$ cat src/rtl/regfile_port_ctrl.sv
// Regfile port sequencer: one-outstanding read with write bypass,
// plus round-robin arbitration of the single write port between A and B.
module regfile_port_ctrl #(
    parameter int XLEN  = 32,
    parameter int CNT_W = 16
) (
    input  logic             clk,
    input  logic             rst,
    input  logic             rd_req_valid,
    output logic             rd_req_ready,
    input  logic [4:0]       rd_req_rs1,
    input  logic [4:0]       rd_req_rs2,
    output logic             rd_rsp_valid,
    input  logic             rd_rsp_ready,
    output logic [XLEN-1:0]  rd_rsp_rs1_d,
    output logic [XLEN-1:0]  rd_rsp_rs2_d,
    input  logic             wa_valid,
    output logic             wa_ready,
    input  logic [4:0]       wa_rd,
    input  logic [XLEN-1:0]  wa_data,
    input  logic             wb_valid,
    output logic             wb_ready,
    input  logic [4:0]       wb_rd,
    input  logic [XLEN-1:0]  wb_data,
    output logic [4:0]       rf_rs1,
    output logic [4:0]       rf_rs2,
    input  logic [XLEN-1:0]  rf_rs1_d,
    input  logic [XLEN-1:0]  rf_rs2_d,
    output logic             rf_wr,
    output logic [4:0]       rf_rd,
    output logic [XLEN-1:0]  rf_rd_d,
    output logic [CNT_W-1:0] conflict_cnt
);

    typedef enum logic [1:0] {IDLE, READ, RESP} state_t;

    state_t          state, state_nx;
    logic [4:0]      rs1_q, rs2_q;
    logic            byp1_q, byp2_q;
    logic [XLEN-1:0] byp1_d_q, byp2_d_q;
    logic            rr_q;
    logic            both, grant_a, grant_b, accept;

    // rr_q == 0 favours A on the next contended cycle
    assign both    = wa_valid & wb_valid;
    assign grant_a = ~rst & wa_valid & (~wb_valid | ~rr_q);
    assign grant_b = ~rst & wb_valid & (~wa_valid | rr_q);
    assign wa_ready = grant_a;
    assign wb_ready = grant_b;
    assign rf_rd    = grant_b ? wb_rd : wa_rd;
    assign rf_rd_d  = grant_b ? wb_data : wa_data;
    assign rf_wr    = (grant_a | grant_b) & (rf_rd != 5'd0);

    assign accept = rd_req_valid & rd_req_ready;

    always_comb begin
        state_nx     = state;
        rd_req_ready = 1'b0;
        rd_rsp_valid = 1'b0;
        rf_rs1       = rs1_q;
        rf_rs2       = rs2_q;
        unique case (state)
            IDLE: begin
                rd_req_ready = ~rst;
                rf_rs1       = rd_req_rs1;
                rf_rs2       = rd_req_rs2;
                if (rd_req_valid) state_nx = READ;
            end
            READ: state_nx = RESP;
            RESP: begin
                rd_rsp_valid = 1'b1;
                if (rd_rsp_ready) state_nx = IDLE;
            end
            default: state_nx = IDLE;
        endcase
    end

    always_ff @(posedge clk) begin
        if (rst) begin
            state        <= IDLE;
            rs1_q        <= '0;
            rs2_q        <= '0;
            byp1_q       <= 1'b0;
            byp2_q       <= 1'b0;
            byp1_d_q     <= '0;
            byp2_d_q     <= '0;
            rd_rsp_rs1_d <= '0;
            rd_rsp_rs2_d <= '0;
            rr_q         <= 1'b0;
            conflict_cnt <= '0;
        end else begin
            state <= state_nx;
            if (accept) begin
                rs1_q    <= rd_req_rs1;
                rs2_q    <= rd_req_rs2;
                byp1_q   <= rf_wr & (rf_rd == rd_req_rs1);
                byp2_q   <= rf_wr & (rf_rd == rd_req_rs2);
                byp1_d_q <= rf_rd_d;
                byp2_d_q <= rf_rd_d;
            end
            // regfile data for the accepted indices lands one cycle later
            if (state == READ) begin
                rd_rsp_rs1_d <= (rs1_q == 5'd0) ? '0 :
                                byp1_q ? byp1_d_q : rf_rs1_d;
                rd_rsp_rs2_d <= (rs2_q == 5'd0) ? '0 :
                                byp2_q ? byp2_d_q : rf_rs2_d;
            end
            if (both) begin
                rr_q <= ~rr_q;
                if (conflict_cnt != {CNT_W{1'b1}})
                    conflict_cnt <= conflict_cnt + 1'b1;
            end
        end
    end

endmodule

$ cat config.mk
export PLATFORM = asap7
export DESIGN_NAME = regfile_port_ctrl
export DESIGN_NICKNAME = d
export VERILOG_FILES = /design/src/rtl/regfile_port_ctrl.sv
export SDC_FILE = /design/constraint.sdc
export NUM_CORES = 1
export LEC_CHECK = 0
export ABC_AREA = 1
export BUFFER_PORTS_ARGS = -buffer_cell BUFx2_ASAP7_75t_R
export CELL_PAD_IN_SITES_DETAIL_PLACEMENT = 1
export CELL_PAD_IN_SITES_GLOBAL_PLACEMENT = 2
export CORE_MARGIN = 1.2
export CORE_UTILIZATION = 28
export CORNER = BC
export CTS_CLUSTER_DIAMETER = 50
export DETAILED_ROUTE_END_ITERATION = 12
export PLACE_DENSITY_LB_ADDON = 0.25
export SYNTH_ARGS = -nofsm -noshare
export SYNTH_HDL_FRONTEND = slang
export SYNTH_SLANG_ARGS = --single-unit
export TNS_END_PERCENT = 5
$ cat constraint.sdc
# times in ps, capacitances in fF
create_clock -name clk -period 210 [get_ports clk]
set_clock_uncertainty 5 [all_clocks]
set_input_delay 42 -clock clk [delete_from_list [all_inputs] [get_ports clk]]
set_output_delay 42 -clock clk [all_outputs]
set_load 2 [all_outputs]
==> metrics.txt, run 1 <==
DRC Markers=0; CP Launch Type=flip-flop; gr usage total=0.0862; first-pass GRT wire length=5.35 mm; wire length per cell=2.47 um; Hold/Removal Path Class=in2reg; wire length on M2=1.56 mm; routability congestion estimate from global placement=0.547; number of I/O pins=286; multi-input logic area=61.8 sq um; Initial DRT Pass Iterations=4; register area=37.0 sq um; clk root buf=BUFx4; most frequent cells after synthesis=170 x INVx1, 162 x OA21x2, 127 x DFFHQNx1, 127 x NAND2x1, 67 x OA211x2; Fin Setup TNS=-2477 ps; syn nets=1117; depth of the CTS H-tree=4; Cell Area, Synth=112 sq um; failing checks=negative setup slack; Layout Nets=1451; Slew @ Worst Pin=116 ps; PortBufs=285; dominant cell type by area after synthesis=DFFHQNx1; fillcell total=2570; min Tclk post-route=273 ps; diodes inserted=0; DR iter-0 viols=180; Fin. Hold Viols=0; CTS Buffer Depth=2; run status=finished with violations; WL M3=1.49 mm; vias post-DR=9495; # setup viols final=50; Post-synth ARST share=0; fin crit share=1.30; Routed Antenna Nets=0; Crit path required time=163 ps; pwr dens=20100 nW/um^2; total grt overflow=0; final core utilization=0.378; Max VDD drop=0.00620 V; Yosys cell types=26; M4 routed WL=339 um; chip height=22.4 um; total power=2.98 mW; largest net degree at the start of global routing=48; Die W=22.4 um; Final Non-Filler Cells=1456; Synth warnings=1; max-slew violation count=0; dominant cells by area after synthesis=DFFHQNx1 33%, OA21x2 15%, NAND2x1 9.9%, OA211x2 7.0%, AOI21x1 6.8%; total core area=393 sq um; WHS=4.53 ps; clock sinks=127; clock slew at reported path FFs=11 ps; Area growth, synth to finish=32.9%; starting density of the core=0.284; placed cells=1417; top cell type's share of synthesized area=0.332; max_cap viols=0; Crit path arrival time=226 ps; most used flip-flop cell after synthesis=DFFHQNx1; WL final=3.60 mm; Mapped Cells=963; Synth Register Bits=127; clock buffer count from CTS=17; CP Class=reg2out; Pleak=97.1 nW; FP Rows=73; Crit Path Max Fanout=9; CP Capture Type=output pin; post-synthesis sequential area ratio=0.332; fraction of layout cells with a size suffix above 1=0.538; Worst-Skew Late Latency=63 ps; post-detail-place hpwl=2.87 mm; Mapped Avg Cell Area=0.116 sq um; fmax=3670 MHz; number of global-route vias before repair=9171; setup ws final=-62.7 ps; Die Area=500 sq um; CTS tree=built; Rel. slew slack=0.638; top-count cell post-synth=INVx1; RSZ-0062 raised after global routing=true; DR vias/cell=6.52
-- path summary, 6_finish.rpt --
kind / from / endpoint / slack (ps) / depth (start not counted)
setup / recovery: rr_q$_SDFFE_PP0P_ / rf_rd_d[23] / -63 / 8
hold / removal: rd_rsp_ready / state[1]$_SDFFE_PP0P_ / 5 / 4
setup reg to reg: rr_q$_SDFFE_PP0P_ / byp2_q$_SDFFE_PP0P_ / 8 / 10
hold reg to reg: conflict_cnt[12]$_SDFFE_PP0P_ / conflict_cnt[12]$_SDFFE_PP0P_ / 31 / 1
-- cell usage in the layout (no fill, tap or decap), drive strengths merged, types with 2 or more instances in the layout --
master / instances
AND2: 6
AND3: 5
AO21: 54
AOI21: 65
AOI211: 2
BUF: 412
DFFHQN: 127
INV: 179
NAND2: 134
NAND3: 13
NOR2: 46
NOR3: 5
OA21: 162
OA211: 67
OAI21: 23
OR4: 2
XOR2: 7
-- where the power goes --
part           total (mW)  leakage, nW  switching (mW)  internal, mW
Sequential           1.05         20.7          0.0456          1.00
Clock                1.18         5.75           0.403         0.781
Combinational       0.753         70.6           0.363         0.391
Total                2.98         97.1           0.812          2.17
-- routing by layer --
layer,GRT usage,vias to the layer above,part of all wire
M5,0.0339,0,0.056
M2,0.199,5050,0.43
M3,0.152,474,0.41
M1,-,3794,-
M6,0,0,0
M4,0.0417,177,0.094
M7,0,-,0
-- through the flow --
| step | cell area [sq um] | setup WS (ps) |
|---|---|---|
| after floorplan | 112 | -12.6 |
| after global placement | 141 | -17.5 |
| after detailed placement | 141 | -20.8 |
| after CTS | 148 | -66.2 |
| after global routing | 148 | -76.5 |
| final | 148 | -62.7 |
-- cell families after synthesis --
logic type             synth area share
buffers and inverters             0.119
XOR/XNOR                         0.0101
AO/OA/AOI/OAI                     0.355
flip-flops                        0.332
AND/OR/NAND/NOR                   0.184
-- sequential cells by signal, summed over array words and instances, names as in the netlist, 2 cells and up --
signal,cells
conflict_cnt,16
rd_rsp_rs1_d,32
rs1_q,5
state,2
rs2_q,5
byp2_d_q,32
rd_rsp_rs2_d,32
-- cell type report --
cell class | instances | share of cell area
sequential | 127 | 0.250
multi-input combinational | 592 | 0.416
clock buffer | 28 | 0.0390
inverter | 175 | 0.0552
clock inverter | 4 | 0.00216
tap | 146 | 0.0287
timing repair buffer | 384 | 0.209
-- worst max-delay path: stages, from the launching register on --
cell	delay [ps]
DFFHQNx1	45
NAND2x2	12
NAND2x2	16
INVx5	11
BUFx4f	22
NAND2x1	9
OA21x2	18
INVx2	5
BUFx2	14
-- repair_timing --
| item | 4_1_cts | 5_1_grt |
|---|---|---|
| endpoints found under the setup margin | 53 | 53 |
| pin swaps | 1 | 1 |
| gates resized for setup | 25 | 5 |
| endpoints found under the hold margin | 2 | 0 |
| hold buffers | 2 | 0 |
| gates cloned | 3 | 1 |
| setup buffers | 1 | 0 |
(Power assumes the default switching activity.)
==> run 2: changes to the inputs <==
==> constraint.sdc (replaced) <==
# times in ps, capacitances in fF
create_clock -name clk -period 210 [get_ports clk]
set_clock_uncertainty 5 [all_clocks]
set_input_delay 63 -clock clk [delete_from_list [all_inputs] [get_ports clk]]
set_output_delay 63 -clock clk [all_outputs]
set_load 2 [all_outputs]
==> metrics.txt, run 2 (synthesized netlist as in run 1, its figures left out) <==
Slew @ Worst Pin=226 ps (was 116 ps); fraction of layout cells with a size suffix above 1=0.554 (was 0.538); CP most frequent cell=BUFx3 (was NAND2x2); Die W=22.4 um (unchanged); Fin. Hold Viols=0 (unchanged); Crit Path Max Fanout=8 (was 9); post-detail-place hpwl=2.81 mm (was 2.87 mm); gr usage total=0.0848 (was 0.0862); commonest non-fill, non-tap cell in the layout=BUFx2 (unchanged); final core utilization=0.384 (was 0.378); Crit path arrival time=227 ps (was 226 ps); Top Registers=byp2_d_q x32, rd_rsp_rs1_d x32, rd_rsp_rs2_d x32 (unchanged); # setup viols final=73 (was 50); Fin Setup TNS=-3589 ps (was -2477 ps); fillcell total=2553 (was 2570); routability congestion estimate from global placement=0.548 (was 0.547); multi-input logic area=62.1 sq um (was 61.8 sq um); most frequent cells in the layout=256 x BUFx2, 162 x OA21x2, 135 x INVx1, 126 x DFFHQNx1, 122 x NAND2x1 (was 279 x BUFx2, 162 x OA21x2, 143 x INVx1, 126 x DFFHQNx1, 124 x NAND2x1); wire length per cell=2.40 um (was 2.47 um); PortBufs=285 (unchanged); fin crit share=1.41 (was 1.30); fmax=3390 MHz (was 3670 MHz); total core area=393 sq um (unchanged); Final Non-Filler Cells=1475 (was 1456); Rel. slew slack=0.292 (was 0.638); Max VDD drop=0.00536 V (was 0.00620 V); register area=37.0 sq um (unchanged); largest net degree at the start of global routing=80 (was 48); Pleak=99.7 nW (was 97.1 nW); WL final=3.54 mm (was 3.60 mm); CP delay by family, top=simple AND/OR/NAND/NOR gates (was buffers and inverters); placed cells=1431 (was 1417); DP Area=142 sq um (was 141 sq um); DRC Markers=0 (unchanged); Initial DRT Pass Iterations=4 (unchanged); CTS Buffer Depth=2 (unchanged); Die Area=500 sq um (unchanged); Worst-Skew Late Latency=63 ps (about the same); R2R setup slack=-6 ps (was 8 ps); setup ws final=-85.3 ps (was -62.7 ps); FP Rows=73 (unchanged); diodes inserted=0 (unchanged); CP Launch Type=flip-flop (unchanged); cell depth of the worst setup path=8 (unchanged); CP Capture Type=output pin (unchanged); clock buffer count from CTS=17 (unchanged); WP buf/inv=3 (was 4); Hold Path Depth=2 (was 4); DR vias/cell=6.42 (was 6.52); number of I/O pins=286 (unchanged); CP Class=reg2out (unchanged); clk root buf=BUFx4 (unchanged); run status=finished with violations (unchanged); total grt overflow=0 (unchanged); Layout Nets=1471 (was 1451); failing checks=negative setup slack (unchanged); chip height=22.4 um (unchanged); DR iter-0 viols=120 (was 180); clock slew at reported path FFs=12 ps (was 11 ps); depth of the CTS H-tree=4 (unchanged); worst-path cell chain=NAND2x1 -> BUFx3 -> BUFx12f -> NAND3x1 -> NAND2x2 -> NOR3x1 -> AOI21x1 -> BUFx3 (was NAND2x2 -> NAND2x2 -> INVx5 -> BUFx4f -> NAND2x1 -> OA21x2 -> INVx2 -> BUFx2); starting density of the core=0.284 (unchanged); pwr dens=18700 nW/um^2 (was 20100 nW/um^2); WHS=22.4 ps (was 4.53 ps); min Tclk post-route=295 ps (was 273 ps); Crit path required time=142 ps (was 163 ps); first-pass GRT wire length=5.23 mm (was 5.35 mm); largest stage delay on the critical path=40 ps (was 45 ps); max-slew violation count=0 (unchanged); Worst R2R Path Depth=11 (was 10); vias post-DR=9463 (was 9495); clock sinks=127 (unchanged); design area=151 sq um (was 148 sq um); Routed Antenna Nets=0 (unchanged); max_cap viols=0 (unchanged); Hold/Removal Path Class=in2reg (unchanged); CP max-delay cell=DFFHQNx1 (unchanged); Area growth, synth to finish=35.0% (was 32.9%); RSZ-0062 raised after global routing=true (unchanged); CTS tree=built (unchanged); number of global-route vias before repair=9163 (was 9171)
[run 2: cell types whose count changed in the layout (fill, tap and decap cells not counted), moves of 7 or more]
cell,delta
BUFx2,-23
BUFx3,+35
BUFx6f,+7
INVx1,-8
INVx2,+7
[run 2: metrics by stage]
step / worst slack, ps / power [mW]
floorplan: -53.8 / 1.56
global placement: -64.8 / 1.83
detailed placement: -66.2 / 1.83
CTS: -88.6 / 2.84
global route: -95.2 / 2.91
finish: -85.3 / 2.82
[run 2: layout make-up]
| cell class | instances | area share |
|---|---|---|
| multi-input combinational | 592 | 0.412 |
| sequential | 127 | 0.246 |
| timing repair buffer | 404 | 0.226 |
| inverter | 175 | 0.0552 |
| clock buffer | 28 | 0.0315 |
| tap | 146 | 0.0282 |
| clock inverter | 3 | 0.00145 |
[run 2: where the power goes]
part	total, mW	switching (mW)	internal, mW
clock	0.988	0.381	0.607
sequential	1.05	0.0448	1.00
combinational	0.786	0.370	0.417
total	2.82	0.795	2.02
[run 2: timing repair]
action,CTS,global route
setup buffers,8,2
gates resized for setup,55,13
hold buffers,0,0
endpoints found under the hold margin,0,0
pin swaps,8,12
cloned,3,0
setup endpoints to repair,67,67
[run 2: per-layer routing]
layer / vias up / global-route usage / wire [um] / share of wire
M1: 3831 / - / - / -
M2: 5029 / 0.195 / 1550 / 0.44
M3: 423 / 0.149 / 1470 / 0.42
M4: 180 / 0.0391 / 299 / 0.084
M5: 0 / 0.0359 / 219 / 0.062
M6: 0 / 0 / 0 / 0
M7: - / 0 / 0 / 0
[run 2: path summary, 6_finish.rpt]
check                                                endpoint                     startpoint
worst max-delay path                                    rf_wr              rr_q$_SDFFE_PP0P_
worst min-delay path                    rs2_q[2]$_SDFFE_PP0P_                  rd_req_rs2[2]
worst max register to register            byp2_q$_SDFFE_PP0P_              rr_q$_SDFFE_PP0P_
worst min register to register  conflict_cnt[12]$_SDFFE_PP0P_  conflict_cnt[12]$_SDFFE_PP0P_
[run 2: worst register-to-register path, stage delays in order (launching register included)]
cell and delay (ps):
DFFHQNx1 40, NAND2x1 21, BUFx3 21, BUFx12f 16
NAND3x1 12, NAND2x2 14, NOR3x1 11, AOI21x1 13
BUFx3 15, BUFx4f 13, NAND3x1 10, AOI21x1 10
==> run 3: changes to the inputs <==
CORE_UTILIZATION = 34   (was 28)
GPL_TIMING_DRIVEN = 0   (was not set)
clock period = 360 ps   (was 210 ps; I/O delays follow)
==> metrics.txt, run 3 (synthesized netlist as in run 1, its figures left out) <==
CP Capture Type=output pin (unchanged); Net Sw Power=482 uW (was 795 uW); starting density of the core=0.347 (was 0.284); Max VDD drop=0.00336 V (was 0.00536 V); pwr dens=11500 nW/um^2 (was 18700 nW/um^2); clock sinks=127 (unchanged); depth of the CTS H-tree=4 (unchanged); WP buf/inv=7 (was 3); largest stage delay on the critical path=18 ps (was 40 ps); total core area=321 sq um (was 393 sq um); fmax=2790 MHz; Pleak=94.8 nW (was 99.7 nW); PortBufs=284 (was 285); CTS tree=built (unchanged); Slew @ Worst Pin=62.4 ps (was 226 ps); clk root buf=BUFx4 (unchanged); chip height=20.5 um (was 22.4 um); max_cap viols=0 (unchanged); number of I/O pins=286 (unchanged); max-slew violation count=0 (unchanged); WL final=3.42 mm (was 3.54 mm); vias post-DR=9410 (was 9463); clock share of power=0.382 (was 0.350); fraction of layout cells with a size suffix above 1=0.523 (was 0.554); CP Class=in2out (was reg2out); total power=1.68 mW (was 2.82 mW); DR vias/cell=6.53 (was 6.42); RSZ-0062 raised after global routing=true (unchanged); gr usage total=0.0968 (was 0.0848); commonest non-fill, non-tap cell in the layout=BUFx2 (unchanged); Logic pwr share=0.255 (was 0.279); internal power=1.20 mW (was 2.02 mW); # setup viols final=0 (was 73); Fin. Hold Viols=0 (unchanged); Hold/Removal Path Class=reg2reg (was in2reg); routability congestion estimate from global placement=0.540 (was 0.548); DRC Markers=0 (unchanged); Routed Antenna Nets=0 (unchanged); CTS Buffer Depth=2 (unchanged); Final Non-Filler Cells=1440 (was 1475); DR iter-0 viols=119 (was 120); first-pass GRT wire length=5.11 mm (was 5.23 mm); clock slew at reported path FFs=11 ps (was 12 ps); diodes inserted=0 (unchanged); Layout Nets=1449 (was 1471); Worst-Skew Late Latency=63 ps (about the same); total grt overflow=0 (unchanged); number of global-route vias before repair=9300 (was 9163); Top Registers=byp2_d_q x32, rd_rsp_rs1_d x32, rd_rsp_rs2_d x32 (unchanged); placed cells=1379 (was 1431); CP max-delay cell=OA21x2 (was DFFHQNx1); Initial DRT Pass Iterations=3 (was 4); DP Area=136 sq um (was 142 sq um); design area=147 sq um (was 151 sq um); largest net degree at the start of global routing=17 (was 80); Crit Path Max Fanout=5 (was 8); Rel. slew slack=0.805 (was 0.292); post-detail-place hpwl=2.79 mm (was 2.81 mm); worst-path cell chain=BUFx6f -> NAND2x2 -> BUFx6f -> NAND2x2 -> INVx3 -> BUFx6f -> BUFx12f -> NAND2x2 -> OA21x2 -> INVx2 -> BUFx3 (was NAND2x1 -> BUFx3 -> BUFx12f -> NAND3x1 -> NAND2x2 -> NOR3x1 -> AOI21x1 -> BUFx3); clock buffer count from CTS=17 (unchanged); FP Rows=66 (was 73); fin crit share=0.995; CP delay by family, top=buffers and inverters (was simple AND/OR/NAND/NOR gates); Die Area=421 sq um (was 500 sq um); Crit path arrival time=245 ps (was 227 ps); setup ws final=1.65 ps (was -85.3 ps); sequential share of power=0.363 (was 0.371); Die W=20.5 um (was 22.4 um); final core utilization=0.456 (was 0.384); most frequent cells in the layout=315 x BUFx2, 166 x INVx1, 162 x OA21x2, 126 x DFFHQNx1, 120 x NAND2x1 (was 256 x BUFx2, 162 x OA21x2, 135 x INVx1, 126 x DFFHQNx1, 122 x NAND2x1); CP Launch Type=input port (was flip-flop); Crit path required time=247 ps (was 142 ps); wire length per cell=2.37 um (was 2.40 um); Area growth, synth to finish=31.3% (was 35.0%); run status=finished, final reports clean (was finished with violations); net switching fraction of the power=0.286 (was 0.282); DP Worst Slack=-46.4 ps (was -66.2 ps); min Tclk post-route=358 ps
run 3: power groups by stage:
stage	sequential, mW	combinational, mW	clock (mW)
2_1_floorplan	0.620	0.284	0
3_3_place_gp	0.626	0.405	0
3_5_place_dp	0.627	0.406	0
4_1_cts	0.611	0.429	0.647
5_1_grt	0.613	0.450	0.664
6_report	0.611	0.429	0.642
run 3: worst paths after layout:
| kind | startpoint | endpoint | slack (ps) | cells past startpoint |
|---|---|---|---|---|
| max | wa_valid | rf_rd_d[22] | 2 | 11 |
| min | conflict_cnt[12]$_SDFFE_PP0P_ | conflict_cnt[12]$_SDFFE_PP0P_ | 32 | 1 |
| max reg2reg | conflict_cnt[0]$_SDFFE_PP0P_ | conflict_cnt[10]$_SDFFE_PP0P_ | 140 | 9 |
| min reg2reg | conflict_cnt[12]$_SDFFE_PP0P_ | conflict_cnt[12]$_SDFFE_PP0P_ | 32 | 1 |
run 3: cell type report:
cell class / instances / area [sq um]
plain buffers: 69 / 6.09
clock buffers: 23 / 4.86
inverters: 175 / 7.86
fillers: 2293 / 175
flip-flops and latches: 127 / 37.0
well taps: 132 / 3.85
clock inverters: 9 / 0.802
repair buffers: 313 / 24.2
multi-input cells: 592 / 61.9
run 3: metrics by stage:
stage,setup TNS (ps),hold slack (ps)
4_1_cts,0,32.1
3_5_place_dp,-1323,31.8
2_1_floorplan,0,30.1
6_report,0,31.6
3_3_place_gp,-1306,31.0
5_1_grt,-81.1,33.1
run 3: timing repair:
action | 4_1_cts | 5_1_grt
gates resized for setup | 47 | 20
hold buffers | 0 | 0
pin swaps | 7 | 5
endpoints found under the setup margin | 34 | 32
setup buffers | 25 | 1
gates cloned | 3 | 0
run 3: layer usage:
metal,GRT usage,wire (um)
M6,0,0
M3,0.179,1480
M5,0.0429,229
M7,0,0
M2,0.211,1400
M4,0.0439,302
